[src/rtl/map_collision_writer.sv]
// Map collision lookup and sprite writer.
// Looks up the tile under pacman's requested position, keeps the pill
// immunity countdown, and rewrites the map RAM when pacman or a ghost moves.
module map_collision_writer #(
  parameter int          MAP_W     = 40,
  parameter int          MAP_H     = 30,
  parameter logic [32:0] PILL_TIME = 33'd1_500_000_000
) (
  input  logic        CLOCK_50,
  input  logic        reset,
  input  logic        colli_clr,
  input  logic [5:0]  next_pacman_x,
  input  logic [4:0]  next_pacman_y,
  input  logic [5:0]  curr_pacman_x,
  input  logic [4:0]  curr_pacman_y,
  input  logic [5:0]  curr_ghost1_x,
  input  logic [4:0]  curr_ghost1_y,
  input  logic [5:0]  next_ghost1_x,
  input  logic [4:0]  next_ghost1_y,
  input  logic [5:0]  curr_ghost2_x,
  input  logic [4:0]  curr_ghost2_y,
  input  logic [5:0]  next_ghost2_x,
  input  logic [4:0]  next_ghost2_y,
  output logic [10:0] rdaddr,
  input  logic [3:0]  rddata,
  output logic [10:0] wraddr,
  output logic [3:0]  wrdata,
  output logic        wren,
  output logic [3:0]  collision_type,
  output logic [32:0] pill_count,
  output logic        pac_done,
  output logic        ghost_done
);

  typedef enum logic [3:0] {
    IDLE,
    P_CLR,
    P_SET,
    P_DONE,
    G1_CLR,
    G1_SET,
    G2_CLR,
    G2_SET,
    G_DONE
  } state_t;

  localparam logic [3:0] TILE_EMPTY  = 4'd0;
  localparam logic [3:0] TILE_WALL   = 4'd1;
  localparam logic [3:0] TILE_DOT    = 4'd2;
  localparam logic [3:0] TILE_PILL   = 4'd3;
  localparam logic [3:0] TILE_PACMAN = 4'd4;
  localparam logic [3:0] TILE_GHOST  = 4'd5;

  localparam logic [3:0] COLLI_NONE  = 4'b0000;
  localparam logic [3:0] COLLI_WALL  = 4'b0001;
  localparam logic [3:0] COLLI_DOT   = 4'b0010;
  localparam logic [3:0] COLLI_PILL  = 4'b0100;
  localparam logic [3:0] COLLI_GHOST = 4'b1000;

  function automatic logic [10:0] tileAddr(input logic [5:0] x, input logic [4:0] y);
    tileAddr = 11'(y) * 11'(MAP_W) + 11'(x);
  endfunction

  function automatic logic inMap(input logic [5:0] x, input logic [4:0] y);
    inMap = (int'(x) < MAP_W) && (int'(y) < MAP_H);
  endfunction

  // Collision path registers
  logic        outOfRange_q;
  logic [3:0]  collision_q, collision_d;
  logic [32:0] pill_q, pill_d;
  logic [32:0] pillBase;
  logic [33:0] pillSum;
  logic [3:0]  tileDecode;

  // Writer FSM registers
  state_t      state_q, state_d;
  logic [5:0]  pacCurX_q, pacCurX_d, pacNxtX_q, pacNxtX_d;
  logic [4:0]  pacCurY_q, pacCurY_d, pacNxtY_q, pacNxtY_d;
  logic [5:0]  g1CurX_q, g1CurX_d, g1NxtX_q, g1NxtX_d;
  logic [4:0]  g1CurY_q, g1CurY_d, g1NxtY_q, g1NxtY_d;
  logic [5:0]  g2CurX_q, g2CurX_d, g2NxtX_q, g2NxtX_d;
  logic [4:0]  g2CurY_q, g2CurY_d, g2NxtY_q, g2NxtY_d;
  logic [10:0] wrAddr_q, wrAddr_d;
  logic [3:0]  wrData_q, wrData_d;
  logic        wrEn_d;
  logic        pacDone_d, ghostDone_d;

  logic        pacMoveReq, g1MoveReq, g2MoveReq;
  logic        g2MoveLatched;

  assign rdaddr = tileAddr(next_pacman_x, next_pacman_y);

  assign pacMoveReq    = (curr_pacman_x != next_pacman_x) || (curr_pacman_y != next_pacman_y);
  assign g1MoveReq     = (curr_ghost1_x != next_ghost1_x) || (curr_ghost1_y != next_ghost1_y);
  assign g2MoveReq     = (curr_ghost2_x != next_ghost2_x) || (curr_ghost2_y != next_ghost2_y);
  assign g2MoveLatched = (g2CurX_q != g2NxtX_q) || (g2CurY_q != g2NxtY_q);

  // Decode the RAM tile; the range flag is delayed so it lines up with rddata
  always_comb begin
    tileDecode = COLLI_NONE;
    case (rddata)
      TILE_WALL:  tileDecode = COLLI_WALL;
      TILE_DOT:   tileDecode = COLLI_DOT;
      TILE_PILL:  tileDecode = COLLI_PILL;
      TILE_GHOST: tileDecode = COLLI_GHOST;
      TILE_EMPTY, TILE_PACMAN: tileDecode = COLLI_NONE;
      default:    tileDecode = COLLI_NONE;
    endcase

    collision_d = outOfRange_q ? COLLI_WALL : tileDecode;
    if (colli_clr) begin
      collision_d = COLLI_NONE;
    end
  end

  // Pill countdown: every cycle ticks down, and a fresh pill adds a full period on top
  always_comb begin
    pillBase = (pill_q != 33'd0) ? (pill_q - 33'd1) : 33'd0;
    pillSum  = {1'b0, pillBase} + {1'b0, PILL_TIME};
    pill_d   = pillBase;
    if ((collision_d == COLLI_PILL) && (collision_q != COLLI_PILL)) begin
      pill_d = pillSum[33] ? {33{1'b1}} : pillSum[32:0];
    end
  end

  // Collision and pill state registers
  always_ff @(posedge CLOCK_50) begin
    if (reset) begin
      outOfRange_q <= 1'b0;
      collision_q  <= COLLI_NONE;
      pill_q       <= 33'd0;
    end else begin
      outOfRange_q <= !inMap(next_pacman_x, next_pacman_y);
      collision_q  <= collision_d;
      pill_q       <= pill_d;
    end
  end

  assign collision_type = collision_q;
  assign pill_count     = pill_q;

  // Writer FSM: sequencing, coordinate latching and RAM write outputs
  always_comb begin
    state_d     = state_q;
    pacCurX_d   = pacCurX_q;
    pacCurY_d   = pacCurY_q;
    pacNxtX_d   = pacNxtX_q;
    pacNxtY_d   = pacNxtY_q;
    g1CurX_d    = g1CurX_q;
    g1CurY_d    = g1CurY_q;
    g1NxtX_d    = g1NxtX_q;
    g1NxtY_d    = g1NxtY_q;
    g2CurX_d    = g2CurX_q;
    g2CurY_d    = g2CurY_q;
    g2NxtX_d    = g2NxtX_q;
    g2NxtY_d    = g2NxtY_q;
    wrAddr_d    = wrAddr_q;
    wrData_d    = wrData_q;
    wrEn_d      = 1'b0;
    pacDone_d   = 1'b0;
    ghostDone_d = 1'b0;

    case (state_q)
      IDLE: begin
        if (pacMoveReq) begin
          state_d   = P_CLR;
          pacCurX_d = curr_pacman_x;
          pacCurY_d = curr_pacman_y;
          pacNxtX_d = next_pacman_x;
          pacNxtY_d = next_pacman_y;
        end else if (g1MoveReq || g2MoveReq) begin
          state_d  = g1MoveReq ? G1_CLR : G2_CLR;
          g1CurX_d = curr_ghost1_x;
          g1CurY_d = curr_ghost1_y;
          g1NxtX_d = next_ghost1_x;
          g1NxtY_d = next_ghost1_y;
          g2CurX_d = curr_ghost2_x;
          g2CurY_d = curr_ghost2_y;
          g2NxtX_d = next_ghost2_x;
          g2NxtY_d = next_ghost2_y;
        end
      end
      P_CLR: begin
        wrEn_d   = inMap(pacCurX_q, pacCurY_q);
        wrAddr_d = tileAddr(pacCurX_q, pacCurY_q);
        wrData_d = TILE_EMPTY;
        state_d  = P_SET;
      end
      P_SET: begin
        wrEn_d   = inMap(pacNxtX_q, pacNxtY_q);
        wrAddr_d = tileAddr(pacNxtX_q, pacNxtY_q);
        wrData_d = TILE_PACMAN;
        state_d  = P_DONE;
      end
      P_DONE: begin
        pacDone_d = 1'b1;
        state_d   = IDLE;
      end
      G1_CLR: begin
        wrEn_d   = inMap(g1CurX_q, g1CurY_q);
        wrAddr_d = tileAddr(g1CurX_q, g1CurY_q);
        wrData_d = TILE_EMPTY;
        state_d  = G1_SET;
      end
      G1_SET: begin
        wrEn_d   = inMap(g1NxtX_q, g1NxtY_q);
        wrAddr_d = tileAddr(g1NxtX_q, g1NxtY_q);
        wrData_d = TILE_GHOST;
        state_d  = g2MoveLatched ? G2_CLR : G_DONE;
      end
      G2_CLR: begin
        wrEn_d   = inMap(g2CurX_q, g2CurY_q);
        wrAddr_d = tileAddr(g2CurX_q, g2CurY_q);
        wrData_d = TILE_EMPTY;
        state_d  = G2_SET;
      end
      G2_SET: begin
        wrEn_d   = inMap(g2NxtX_q, g2NxtY_q);
        wrAddr_d = tileAddr(g2NxtX_q, g2NxtY_q);
        wrData_d = TILE_GHOST;
        state_d  = G_DONE;
      end
      G_DONE: begin
        ghostDone_d = 1'b1;
        state_d     = IDLE;
      end
      default: begin
        state_d = IDLE;
      end
    endcase
  end

  // Writer FSM state, latched coordinates and held write address/data
  always_ff @(posedge CLOCK_50) begin
    if (reset) begin
      state_q   <= IDLE;
      pacCurX_q <= '0;
      pacCurY_q <= '0;
      pacNxtX_q <= '0;
      pacNxtY_q <= '0;
      g1CurX_q  <= '0;
      g1CurY_q  <= '0;
      g1NxtX_q  <= '0;
      g1NxtY_q  <= '0;
      g2CurX_q  <= '0;
      g2CurY_q  <= '0;
      g2NxtX_q  <= '0;
      g2NxtY_q  <= '0;
      wrAddr_q  <= '0;
      wrData_q  <= '0;
    end else begin
      state_q   <= state_d;
      pacCurX_q <= pacCurX_d;
      pacCurY_q <= pacCurY_d;
      pacNxtX_q <= pacNxtX_d;
      pacNxtY_q <= pacNxtY_d;
      g1CurX_q  <= g1CurX_d;
      g1CurY_q  <= g1CurY_d;
      g1NxtX_q  <= g1NxtX_d;
      g1NxtY_q  <= g1NxtY_d;
      g2CurX_q  <= g2CurX_d;
      g2CurY_q  <= g2CurY_d;
      g2NxtX_q  <= g2NxtX_d;
      g2NxtY_q  <= g2NxtY_d;
      wrAddr_q  <= wrAddr_d;
      wrData_q  <= wrData_d;
    end
  end

  assign wren       = wrEn_d;
  assign wraddr     = wrAddr_d;
  assign wrdata     = wrData_d;
  assign pac_done   = pacDone_d;
  assign ghost_done = ghostDone_d;

endmodule

[config.mk]
export PLATFORM = asap7
export DESIGN_NAME = map_collision_writer
export DESIGN_NICKNAME = d
export VERILOG_FILES = /design/src/rtl/map_collision_writer.sv
export SDC_FILE = /design/constraint.sdc
export NUM_CORES = 1
export LEC_CHECK = 0
export BUFFER_PORTS_ARGS = -buffer_cell BUFx2_ASAP7_75t_R
export CORE_MARGIN = 1
export CORE_UTILIZATION = 60
export CORNER = BC
export DETAILED_ROUTE_END_ITERATION = 6
export PLACE_DENSITY = 0.84
export SKIP_CTS_REPAIR_TIMING = 1
export SLEW_MARGIN = 0
export SYNTH_ARGS = -nofsm -noshare
export SYNTH_HDL_FRONTEND = slang
export SYNTH_SLANG_ARGS = --single-unit
export TNS_END_PERCENT = 100
[constraint.sdc]
# times in ps, capacitances in fF
create_clock -name CLOCK_50 -period 360 [get_ports CLOCK_50]
set_input_delay 0 -clock CLOCK_50 [delete_from_list [all_inputs] [get_ports CLOCK_50]]
set_output_delay 0 -clock CLOCK_50 [all_outputs]
set_load 2 [all_outputs]
## Word level (Yosys, flattened, before mapping)

Index checks and enable logic that the tools add are counted.

| cells by class | value |
|---|---|
| add/subtract/negate cells | 9 |
| $mul | 7 |
| $lt $le $gt $ge | 14 |
| equality and inequality tests | 23 |
| mux-type cells | 16 |
| bitwise operators | 1 |
| reduce and logical (&&, ||, !) cells | 20 |

Operators by type and width:

| cell | number |
|---|---|
| $mux W33 | 3 |
| $add A11 B6 Y11 | 7 |
| $pmux W11 S6 | 1 |
| $mul A5 B3 Y8 const B | 7 |
| $lt A6 B6 Y1 const B | 7 |
| $lt A5 B5 Y1 const B | 7 |
| $add A33 B31 Y34 const B | 1 |
| $reduce_bool A33 Y1 | 1 |
| $sub A33 B1 Y33 const B | 1 |
| $pmux W4 S7 | 1 |
| $eq A4 B3 Y1 const B | 6 |
| $ne A6 B6 Y1 | 4 |
| $mux W4 | 5 |
| $ne A5 B5 Y1 | 4 |
| $eq A4 B2 Y1 const B | 4 |
| $pmux W4 S4 | 1 |
| $pmux W4 S3 | 1 |
| $eq A4 B1 Y1 const B | 2 |
| $logic_and A1 B1 Y1 | 8 |
| $pmux W1 S6 | 1 |
| $logic_or A1 B1 Y1 | 5 |
| $eq A4 B4 Y1 const B | 1 |
| $logic_not A4 Y1 | 1 |
| $ne A4 B3 Y1 const B | 1 |
| 9 further kinds | 10 |

| storage, ports and cells | value |
|---|---|
| flip-flop bits (word level) | 123 |
| bits of input ports | 73 |
| word-level logic and storage cells | 108 |

## Longest topological paths before layout

Gate-level depths: netlist of the first run.

| depth | value |
|---|---|
| word-level depth | 7 |
| mapped depth | 15 |

## Least setup slack after synthesis of the first run

Ideal clock, no wire load.

| timing | value |
|---|---|
| path kind | register to register |
| start | register pill_q[9] (netlist: pill_count[9]) |
| end | register pill_q[21] (netlist: pill_count[21]) |
| arrival time | 327.5 ps |
| data required time | 345.1 ps |
| path slack | 17.5 ps |
| stages on the path, launching flop included | 13 |
| cell sequence | DFFHQNx1 AND4x2 BUFx6f AND4x1 BUFx6f AND3x1 XNOR2x2 AND2x2 OR4x1 OAI21x1 AND5x2 BUFx6f OR2x6 |

| on the way | value |
|---|---|
| longest elaborated chain between the ends | 5 |
| elaborated cells on any way between the ends | 6 |
| those cells by class | add/sub: 2; mux: 3; reduce/logical: 1 |

Ends and longest elaborated chain:

| item | line | RTL |
|---|---|---|
| from (decl) | 71 | `logic [32:0] pill_q, pill_d;` |
| from (signal assigned) | 136 | `pill_q <= pill_d;` |
| $sub A33 B1 Y33 or $reduce_bool A33 Y1 (tied branches) | 119 | `pillBase = (pill_q != 33'd0) ? (pill_q - 33'd1) : 33'd0;` |
| $mux W33 (*) | 119 |  |
| $add A33 B31 Y34 | 120 | `pillSum = {1'b0, pillBase} + {1'b0, PILL_TIME};` |
| $mux W33 | 123 | `pill_d = pillSum[33] ? {33{1'b1}} : pillSum[32:0];` |
| $mux W33 (*) | 122 | `if ((collision_d == COLLI_PILL) && (collision_q != COLLI_PILL)) begin` |

Every way passes the cells marked *; elsewhere a longest branch is shown, timed or not.
A chain may end at the register's enable or synchronous reset.

## Final worst setup path of the first run

| timing | value |
|---|---|
| start | register g1CurY_q[1] |
| end | output wraddr[9] |

| on the way | value |
|---|---|
| longest elaborated chain between the ends | 3 |

Ends and longest elaborated chain:

| item | line | RTL |
|---|---|---|
| from (decl) | 81 | `logic [4:0] g1CurY_q, g1CurY_d, g1NxtY_q, g1NxtY_d;` |
| from (signal assigned) | 259 | `g1CurY_q <= g1CurY_d;` |
| $mul A5 B3 Y8 | 61 | `tileAddr = 11'(y) * 11'(MAP_W) + 11'(x);` |
| $add A11 B6 Y11 | 61 |  |
| $pmux W11 S6 | 164 | `case (state_q)` |
| to (decl) | 26 | `output logic [10:0] wraddr,` |

Every way passes these cells.

==> results of run 1 <==
power groups by stage:
stage          logic (mW)  clock network (mW)  registers [mW]
6_report             2.08               0.702           0.751
5_1_grt              2.14               0.716           0.755
4_1_cts              1.98               0.697           0.749
3_5_place_dp         1.97                   0           0.765
3_3_place_gp         1.96                   0           0.764
2_1_floorplan        1.70                   0           0.765
per-layer routing:
layer / vias to the layer above / routed length, microns / part of all wire / GRT usage
M7: - / 4 / 0.0010 / 0.00151
M6: 2 / 1 / 0.00025 / 0.000622
M5: 2 / 174 / 0.044 / 0.0366
M4: 192 / 450 / 0.11 / 0.0424
M3: 1064 / 2150 / 0.54 / 0.262
M2: 6693 / 1190 / 0.30 / 0.272
M1: 4658 / - / - / -
worst max-delay path, delay by kind of cell (launching register included):
family                     cells  cell delay [ps]
AOI/OAI and AO/OA              4               80
and+or+nand+nor                4               80
adders and majority gates      2               77
DFF                            1               42
xor gates and xnor gates       1               28
buffers and inverters          3               27
Yosys cell counts (4+ instances only):
cell type,instances,share of area
AND2x2_ASAP7_75t_R,46,0.028
AND3x1_ASAP7_75t_R,39,0.024
AND4x1_ASAP7_75t_R,28,0.020
AND4x2_ASAP7_75t_R,4,0.0033
AND5x1_ASAP7_75t_R,9,0.0074
AO21x1_ASAP7_75t_R,63,0.039
AO21x2_ASAP7_75t_R,28,0.020
AO32x1_ASAP7_75t_R,7,0.0058
AO33x2_ASAP7_75t_R,4,0.0041
AOI211x1_ASAP7_75t_R,9,0.011
AOI21x1_ASAP7_75t_R,12,0.0099
BUFx2_ASAP7_75t_R,63,0.032
BUFx6f_ASAP7_75t_R,9,0.0093
DFFHQNx1_ASAP7_75t_R,123,0.25
FAx1_ASAP7_75t_R,22,0.032
INVx1_ASAP7_75t_R,100,0.031
MAJx2_ASAP7_75t_R,7,0.0065
NAND2x1_ASAP7_75t_R,90,0.056
NAND3x1_ASAP7_75t_R,7,0.0079
NOR2x1_ASAP7_75t_R,42,0.026
OA211x2_ASAP7_75t_R,82,0.067
OA21x2_ASAP7_75t_R,25,0.018
OA222x2_ASAP7_75t_R,8,0.0099
OA22x2_ASAP7_75t_R,4,0.0041
OAI21x1_ASAP7_75t_R,11,0.0090
OAI22x1_ASAP7_75t_R,6,0.0062
OR2x2_ASAP7_75t_R,27,0.017
OR3x1_ASAP7_75t_R,35,0.022
OR4x1_ASAP7_75t_R,16,0.012
OR5x1_ASAP7_75t_R,9,0.0074
XNOR2x2_ASAP7_75t_R,90,0.10
XOR2x2_ASAP7_75t_R,58,0.066
path summary, 6_finish.rpt:
check / from / endpoint / slack [ps] / cells after the start
worst max-delay path: g1CurY_q[1]$_SDFFE_PP0P_ / wraddr[9] / -39 / 14
worst min-delay path: curr_pacman_x[2] / pacCurX_q[2]$_SDFFE_PP0P_ / -3 / 5
worst max register to register: pill_count[1]$_SDFF_PP0_ / pill_count[2]$_SDFF_PP0_ / 11 / 10
worst min register to register: wrData_q[3]$_SDFF_PP0_ / wrData_q[3]$_SDFF_PP0_ / 43 / 2
per-stage QoR:
stage / cells / setup WS [ps]
after floorplan: 1113 / 17.5
after global placement: 1340 / 16.4
after detailed placement: 1340 / 12.9
after CTS: 1372 / -43.0
after global routing: 1656 / -49.4
final: 1656 / -39.4
area by class of cell:
| cell class | instances | area, sq um |
|---|---|---|
| flip-flops and latches | 123 | 35.9 |
| fillers | 933 | 50.6 |
| inverters | 101 | 4.48 |
| clock buffers | 22 | 5.15 |
| well taps | 112 | 3.27 |
| multi-input cells | 814 | 95.4 |
| repair buffers | 474 | 35.6 |
| clock inverters | 10 | 1.47 |
registers in the layout, summed over array words and instances, names as in the netlist:
register	cells
pacNxtY_q	5
wrData_q	4
pacNxtX_q	6
g2NxtX_q	6
g2CurX_q	6
g1NxtY_q	5
wrAddr_q	11
pill_count	33
g1CurX_q	6
g1NxtX_q	6
state_q	4
pacCurY_q	5
outOfRange_q	1
g1CurY_q	5
g2NxtY_q	5
collision_type	4
g2CurY_q	5
pacCurX_q	6
cell families after synthesis:
| family | count (synthesis) | share of synthesized area |
|---|---|---|
| AOI/OAI and AO/OA | 271 | 0.220 |
| xor gates and xnor gates | 148 | 0.167 |
| adders and majority gates | 29 | 0.0381 |
| buffers and inverters | 176 | 0.0747 |
| DFF | 123 | 0.253 |
| and+or+nand+nor | 366 | 0.247 |
==> run metrics, run 1 <==
Mapped Nets=1,208; max-cap violation count=0; count of antenna-violating nets left after detailed routing=0; maximum number of pins on one net before global-route repair=46; final core utilization=0.782; count of yosys warnings during synthesis=1; critical path arrival=between 300 and 400 ps; post-synthesis cell type count=50; Initial Utilization=0.612; Final Critical Period=approximately 400 ps; sum of negative setup slack=-58.9 ps; CTS H-tree depth=4; clock power share=0.199; area of the core=approximately 230 sq um; total wire length=3970 microns; DRT iter0 DRCs=approximately 330; CTS buffer count=17; die height=approximately 17 microns; switching share of power=0.393; number of design rule violations left after detail routing=0; global-route wire length before repair=a little under 5000 microns; Final Wtd Congestion=roughly 0.63; Worst Path Max Fanout=2; num ports=139; total via count after detailed routing=roughly 13,000; fraction of registers with async set/reset=0; total setup violations reported at the end of the flow=2; Placement Cell Area=154 sq um; total power=around 3.5 mW; category of the worst setup path capture point=output port; minimum setup slack in the final design=-39.4 ps; worst-path cell with the longest stage delay=FAx1_ASAP7_75t_R; highest-count cells in the layout ignoring fill and taps=BUFx2_ASAP7_75t_R (413), DFFHQNx1_ASAP7_75t_R (122), INVx1_ASAP7_75t_R (97); number of global-route vias before repair=between 9,000 and 10,000; cell-by-cell trace of the critical path=XNOR2x2, OR2x2, INVx2, FAx1, OR3x1, OR2x2, FAx1, NAND2x1, OA21x2, OA222x2, OA21x2, OA211x2, INVx2, BUFx3; Net count, final=around 1,600; leakage power of the design=between 100 and 150 nW; critical path class=register to output port; maximum single-stage delay on the critical path=between 40 and 50 ps; result of the run=finished, violations left; most common flop cell mapped by yosys=DFFHQNx1_ASAP7_75t_R; Clock Sink Count=roughly 120; clock root cell=BUFx4_ASAP7_75t_R; setup repair after global routing missed its margin=true; number of instances in the synthesized netlist=between 1,000 and 1,500; required time at the endpoint of the critical path=360 ps; TritonCTS clock tree=done; Power Dens Cells=between 15,000 and 20,000 nW/um^2; number of flip-flops and latches in the synthesized netlist=123; fraction of final layout cells sized beyond drive strength 1=0.593; combinational share of power=0.589; number of optimization iterations in the first detailed-route pass=4; overflow left after global routing=0; cell area after layout=about 180 sq um; actual transition at the worst max-transition pin=between 90 and 100 ps; number of standard-cell rows in the floorplan=56; maximum root-to-sink buffer count=2; post-synthesis area per instance=0.127 sq um; Switch Pwr=1.39 mW; average vias per placed instance=roughly 7.6; cell internal pwr=roughly 2.1 mW; final period utilization=1.11; drt wl/cell=~2.4 microns; number of diodes added for antenna fixing=0; startpoint kind of the worst setup timing path=register; most common cell after layout, fill and taps aside=BUFx2_ASAP7_75t_R; maximum clock frequency=~2500 MHz; GRT Total Usage=0.126; clk_skew=approximately 5.3 ps; Die Footprint=302 sq um; Max VDD drop=between 10,000 and 15,000 uV; Layout Area Growth over Synthesis=27.8%; portion of the post-synthesis area used by sequential elements=0.253; failing checks=negative hold slack, negative setup slack; Slew Limit Headroom=0.705; sequential group share of total power=0.212; Hold WC Path Type=input port to register; number of hold violations in the final report=7; clock latency on the worst-skew pair=between 60 and 70 ps; horizontal extent of the die=17.4 microns; max-slew violation count=0; Netlist Area Pre-Place=around 140 sq um; post-DP HPWL=2490 microns; Reg clk slew, reported paths=roughly 12 ps; final hold slack=-3.18 ps; # port buffers=138
Power figures use the tool's default switching activity.
==> run 2, diff against run 1 <==
--- a/config.mk
+++ b/config.mk
@@ -11,6 +11,7 @@
 export CORNER = BC
 export DETAILED_ROUTE_END_ITERATION = 6
 export PLACE_DENSITY = 0.84
+export RECOVER_POWER = 25
 export SKIP_CTS_REPAIR_TIMING = 1
 export SLEW_MARGIN = 0
 export SYNTH_ARGS = -nofsm -noshare
==> run metrics, run 2 (synthesized netlist as in run 1, its figures left out) <==
Max VDD drop=11,900 uV (about the same); max-slew violation count=0 (unchanged); DRT iter0 DRCs=349 (was 328); critical path class=register to output port (unchanged); Hold WC Path Type=input port to register (unchanged); Final Wtd Congestion=0.629 (unchanged); actual transition at the worst max-transition pin=123 ps (was 94.3 ps); clock latency on the worst-skew pair=64 ps (was 65 ps); Layout Area Growth over Synthesis=27.7% (was 27.8%); capturing point of the worst reg2reg path=pill_count[2]$_SDFF_PP0_ (unchanged); overflow left after global routing=0 (unchanged); highest-count cells in the layout ignoring fill and taps=BUFx2_ASAP7_75t_R (423), DFFHQNx1_ASAP7_75t_R (122), INVx1_ASAP7_75t_R (97) (was BUFx2_ASAP7_75t_R (413), DFFHQNx1_ASAP7_75t_R (122), INVx1_ASAP7_75t_R (97)); # port buffers=138 (unchanged); setup repair after global routing missed its margin=true (unchanged); most common cell after layout, fill and taps aside=BUFx2_ASAP7_75t_R (unchanged); Initial Utilization=0.612 (unchanged); number of optimization iterations in the first detailed-route pass=4 (unchanged); number of standard-cell rows in the floorplan=56 (unchanged); num ports=139 (unchanged); total setup violations reported at the end of the flow=2 (unchanged); total wire length=3970 microns (about the same); horizontal extent of the die=17.4 microns (unchanged); total area of multi-input combinational cells=95.4 sq um (unchanged); Net count, final=1,626 (unchanged); R2R Setup Slk=11 ps (about the same); Worst Path Max Fanout=2 (unchanged); CTS H-tree depth=4 (unchanged); hold path depth=5 (unchanged); count of antenna-violating nets left after detailed routing=0 (unchanged); number of diodes added for antenna fixing=0 (unchanged); number of hold violations in the final report=8 (was 7); maximum number of pins on one net before global-route repair=46 (unchanged); maximum root-to-sink buffer count=2 (unchanged); area of the core=232 sq um (unchanged); GRT Total Usage=0.126 (unchanged); max-cap violation count=0 (unchanged); TritonCTS clock tree=done (unchanged); failing checks=negative hold slack, negative setup slack (unchanged); worst hold path endpoint=pacCurX_q[2]$_SDFFE_PP0P_ (unchanged); number of design rule violations left after detail routing=0 (unchanged); result of the run=finished, violations left (unchanged); total via count after detailed routing=12,600 (about the same); Die Footprint=302 sq um (unchanged); sum of negative setup slack=-60.2 ps (was -58.9 ps); origin of the critical flop-to-flop path=pill_count[1]$_SDFF_PP0_ (unchanged); maximum clock frequency=2500 MHz (about the same); required time at the endpoint of the critical path=360 ps (about the same); Slew Limit Headroom=0.615 (was 0.705); minimum setup slack in the final design=-39.7 ps (was -39.4 ps); Clock Sink Count=123 (unchanged); Reg clk slew, reported paths=12 ps (about the same); die height=17.4 microns (unchanged); R2R depth=10 (unchanged); number of global-route vias before repair=9,889 (unchanged); post-DP HPWL=2490 microns (unchanged); FF/Latch Area=35.9 sq um (unchanged); Layout fillers=937 (was 933); hold path startpoint=curr_pacman_x[2] (unchanged); final hold slack=-3.21 ps (was -3.18 ps); category of the worst setup path capture point=output port (unchanged); drt wl/cell=2.40 microns (about the same); Power Dens Cells=19,500 nW/um^2 (about the same); average vias per placed instance=7.62 (about the same); Final Critical Period=400 ps (was 399 ps); startpoint kind of the worst setup timing path=register (unchanged); clock root cell=BUFx4_ASAP7_75t_R (unchanged); leakage power of the design=133 nW (about the same); critical path arrival=400 ps (was 399 ps); fraction of final layout cells sized beyond drive strength 1=0.593 (unchanged); Largest register FFs=33 (unchanged); CTS buffer count=17 (unchanged); total power=3.53 mW (was 3.54 mW); global-route wire length before repair=4950 microns (unchanged); clk_skew=5.50 ps (was 5.28 ps); final period utilization=1.11 (about the same)
[run 2: changes by cell type in the layout (fill, tap and decap cells not counted)]
cell,change
BUFx3_ASAP7_75t_R,-10
BUFx2_ASAP7_75t_R,+10
[run 2: worst max path at each step]
| stage | start | slack (ps) | end |
|---|---|---|---|
| 2_1_floorplan | pill_count[9]$_SDFF_PP0_ | 18 | pill_count[21]$_SDFF_PP0_ |
| 3_3_place_gp | pill_count[4]$_SDFF_PP0_ | 16 | pill_count[2]$_SDFF_PP0_ |
| 3_5_place_dp | pill_count[4]$_SDFF_PP0_ | 13 | pill_count[2]$_SDFF_PP0_ |
| 4_1_cts | g1CurY_q[1]$_SDFFE_PP0P_ | -43 | wraddr[9] |
| 5_1_grt | g1CurY_q[1]$_SDFFE_PP0P_ | -49 | wraddr[9] |
| 6_report | g1CurY_q[1]$_SDFFE_PP0P_ | -40 | wraddr[9] |
[run 2: critical path, stage by stage (launching register included)]
cell and delay [ps]:
DFFHQNx1_ASAP7_75t_R 42, XNOR2x2_ASAP7_75t_R 28, OR2x2_ASAP7_75t_R 18, INVx2_ASAP7_75t_R 7, FAx1_ASAP7_75t_R 44, OR3x1_ASAP7_75t_R 28, OR2x2_ASAP7_75t_R 20, FAx1_ASAP7_75t_R 33
NAND2x1_ASAP7_75t_R 14, OA21x2_ASAP7_75t_R 17, OA222x2_ASAP7_75t_R 24, OA21x2_ASAP7_75t_R 16, OA211x2_ASAP7_75t_R 23, INVx2_ASAP7_75t_R 6, BUFx3_ASAP7_75t_R 14
[run 2: routing by layer]
layer  wire (microns)  part of all wire  global-route usage  vias up
M2               1170              0.29               0.272     6683
M5                172             0.043              0.0366        2
M4                473              0.12              0.0424      190
M1                  -                 -                   -     4658
M3               2150              0.54               0.262     1087
M7                  4            0.0010             0.00151        -
M6                  1           0.00025            0.000622        2
[run 2: report_power, final]
| part | total, mW | internal, mW | leakage [nW] | switching, mW |
|---|---|---|---|---|
| combinational | 2.08 | 1.04 | 107 | 1.04 |
| clock | 0.702 | 0.433 | 5.88 | 0.270 |
| sequential | 0.751 | 0.665 | 20.1 | 0.0855 |
| total | 3.53 | 2.14 | 133 | 1.39 |
[run 2: final cells by class]
class / instances / area share
Clock buffer: 22 / 0.0284
Clock inverter: 10 / 0.00813
Inverter: 101 / 0.0247
Multi-Input combinational cell: 814 / 0.527
Sequential cell: 123 / 0.198
Tap cell: 112 / 0.0180
Timing Repair Buffer: 474 / 0.196
[run 2: stage by stage]
| step | cell area (sq um) | utilization | cells | hold slack [ps] | worst slack, ps |
|---|---|---|---|---|---|
| after detailed placement | 154 | 0.663 | 1340 | 13.1 | 12.9 |
| after CTS | 160 | 0.692 | 1372 | -53.5 | -43.0 |
| after global routing | 181 | 0.781 | 1656 | -4.04 | -49.4 |
| after floorplan | 142 | - | 1113 | -4.74 | 17.5 |
| after global placement | 154 | 0.663 | 1340 | 12.2 | 16.4 |
| final | 181 | 0.781 | 1656 | -3.21 | -39.7 |
==> run 3, diff against run 2 <==
--- a/config.mk
+++ b/config.mk
@@ -5,11 +5,12 @@
 export SDC_FILE = /design/constraint.sdc
 export NUM_CORES = 1
 export LEC_CHECK = 0
-export BUFFER_PORTS_ARGS = -buffer_cell BUFx2_ASAP7_75t_R
+export BUFFER_PORTS_ARGS = -buffer_cell BUFx3_ASAP7_75t_R
 export CORE_MARGIN = 1
 export CORE_UTILIZATION = 60
 export CORNER = BC
 export DETAILED_ROUTE_END_ITERATION = 6
+export GPL_ROUTABILITY_DRIVEN = 0
 export PLACE_DENSITY = 0.84
 export RECOVER_POWER = 25
 export SKIP_CTS_REPAIR_TIMING = 1
==> run metrics, run 3 (synthesized netlist as in run 1, its figures left out) <==
result of the run=finished, violations left (unchanged); failing checks=negative hold slack, negative setup slack (unchanged); Clock Sink Count=123 (unchanged); Power Dens Cells=19,300 nW/um^2 (was 19,500 nW/um^2); CTS buffer count=17 (unchanged); setup repair after global routing missed its margin=true (unchanged); sum of negative setup slack=-58.8 ps (was -60.2 ps); fraction of final layout cells sized beyond drive strength 1=0.592 (was 0.593); final hold slack=-5.26 ps (was -3.21 ps); minimum setup slack in the final design=-43.1 ps (was -39.7 ps); maximum clock frequency=2480 MHz (was 2500 MHz); clock latency on the worst-skew pair=67 ps (was 64 ps); maximum root-to-sink buffer count=2 (unchanged); total buffers and inverters traversed by the critical path=3 (unchanged); category of the worst setup path capture point=output port (unchanged); Reg clk slew, reported paths=13 ps (was 12 ps); leakage power of the design=135 nW (was 133 nW); clock root cell=BUFx4_ASAP7_75t_R (unchanged); worst-path cell with the longest stage delay=FAx1_ASAP7_75t_R (unchanged); number of design rule violations left after detail routing=0 (unchanged); cell-by-cell trace of the critical path=XNOR2x2, OR2x2, INVx2, FAx1, OR3x1, OR2x2, FAx1, NAND2x1, OA21x2, OA222x2, OA21x2, OA211x2, INVx2, BUFx3 (unchanged); drt wl/cell=2.40 microns (about the same); TritonCTS clock tree=done (unchanged); combinational share of power=0.593 (was 0.589); max-slew violation count=0 (unchanged); overflow left after global routing=0 (unchanged); Switch Pwr=1.38 mW (was 1.39 mW); area of the core=232 sq um (unchanged); cell internal pwr=2.14 mW (about the same); num ports=139 (unchanged); Slew Limit Headroom=0.541 (was 0.615); number of diodes added for antenna fixing=0 (unchanged); R2R Setup Slk=8 ps (was 11 ps); required time at the endpoint of the critical path=360 ps (about the same); DRT iter0 DRCs=352 (was 349); total setup violations reported at the end of the flow=2 (unchanged); final period utilization=1.12 (was 1.11); horizontal extent of the die=17.4 microns (unchanged); sequential group share of total power=0.214 (was 0.213); clk_skew=8.84 ps (was 5.50 ps); Net count, final=1,623 (was 1,626); Max VDD drop=11,900 uV (about the same); number of hold violations in the final report=16 (was 8); clock power share=0.193 (was 0.199); number of optimization iterations in the first detailed-route pass=4 (unchanged); count of antenna-violating nets left after detailed routing=0 (unchanged); total via count after detailed routing=12,700 (was 12,600); Largest register FFs=33 (unchanged); Die Footprint=302 sq um (unchanged); max-cap violation count=0 (unchanged); number of global-route vias before repair=9,907 (was 9,889); Layout Area Growth over Synthesis=28.9% (was 27.7%); average vias per placed instance=7.66 (was 7.62); CTS H-tree depth=4 (unchanged); GRT Total Usage=0.126 (about the same); delay-heaviest family, CP=compound AO/OA/AOI/OAI gates (unchanged); number of standard-cell rows in the floorplan=56 (unchanged); Worst Path Max Fanout=2 (unchanged); Final Critical Period=403 ps (was 400 ps); startpoint kind of the worst setup timing path=register (unchanged); switching share of power=0.392 (was 0.394); Hold WC Path Type=input port to register (unchanged); cell area after layout=183 sq um (was 181 sq um); Initial Utilization=0.612 (unchanged); critical path arrival=403 ps (was 400 ps); post-DP HPWL=2450 microns (was 2490 microns); final core utilization=0.788 (was 0.781); maximum number of pins on one net before global-route repair=78 (was 46); die height=17.4 microns (unchanged); Placement Cell Area=155 sq um (was 154 sq um); # port buffers=138 (unchanged); maximum single-stage delay on the critical path=45 ps (was 44 ps); critical path class=register to output port (unchanged); actual transition at the worst max-transition pin=147 ps (was 123 ps); highest-count cells in the layout ignoring fill and taps=BUFx2_ASAP7_75t_R (313), BUFx3_ASAP7_75t_R (153), DFFHQNx1_ASAP7_75t_R (123) (was BUFx2_ASAP7_75t_R (423), DFFHQNx1_ASAP7_75t_R (122), INVx1_ASAP7_75t_R (97)); Layout fillers=971 (was 937); total wire length=3970 microns (about the same); global-route wire length before repair=4930 microns (was 4950 microns); most common cell after layout, fill and taps aside=BUFx2_ASAP7_75t_R (unchanged)
-- run 3: layout make-up --
| type | count | area (sq um) | share of cell area |
|---|---|---|---|
| multi-input combinational | 814 | 95.5 | 0.522 |
| timing repair buffer | 471 | 36.9 | 0.202 |
| clock buffer | 22 | 4.94 | 0.0270 |
| inverter | 101 | 4.46 | 0.0244 |
| clock inverter | 10 | 1.88 | 0.0103 |
| tap | 112 | 3.27 | 0.0179 |
| sequential | 123 | 35.9 | 0.196 |
-- run 3: path summary, 6_finish.rpt --
path | to | cells after the start | startpoint
worst min-delay path | g1NxtY_q[0]$_SDFFE_PP0P_ | 5 | next_ghost1_y[0]
worst max register to register | pill_count[21]$_SDFF_PP0_ | 10 | pill_count[1]$_SDFF_PP0_
worst max-delay path | wraddr[9] | 14 | g1CurY_q[3]$_SDFFE_PP0P_
worst min register to register | wrData_q[3]$_SDFF_PP0_ | 2 | wrData_q[3]$_SDFF_PP0_
-- run 3: tightest hold or removal path, cell delays in order --
cell,delay [ps]
BUFx2_ASAP7_75t_R,11
BUFx3_ASAP7_75t_R,13
BUFx2_ASAP7_75t_R,13
OA211x2_ASAP7_75t_R,21
BUFx2_ASAP7_75t_R,13
-- run 3: metal layers --
metal | vias up | track usage | wire, microns
M1 | 4653 | - | -
M2 | 6667 | 0.278 | 1180
M3 | 1157 | 0.263 | 2150
M4 | 189 | 0.0345 | 477
M5 | 0 | 0.0364 | 164
M6 | 0 | 0 | 0
M7 | - | 0 | 0
-- run 3: stage by stage --
stage                     hold slack, ps  setup WS [ps]  power [mW]  cells
after floorplan                    -4.74           17.5        2.47   1113
after global placement              9.92           18.1        2.76   1332
after detailed placement            10.3           14.1        2.77   1332
after CTS                          -56.2          -49.0        3.44   1364
after global routing               -8.59          -48.8        3.60   1653
final                              -5.26          -43.1        3.52   1653
-- run 3: power groups by stage --
stage	Clock, mW	Sequential (mW)	Combinational (mW)
2_1_floorplan	0	0.765	1.70
3_3_place_gp	0	0.768	1.99
3_5_place_dp	0	0.768	2.00
4_1_cts	0.676	0.752	2.01
5_1_grt	0.697	0.756	2.15
6_report	0.681	0.753	2.09
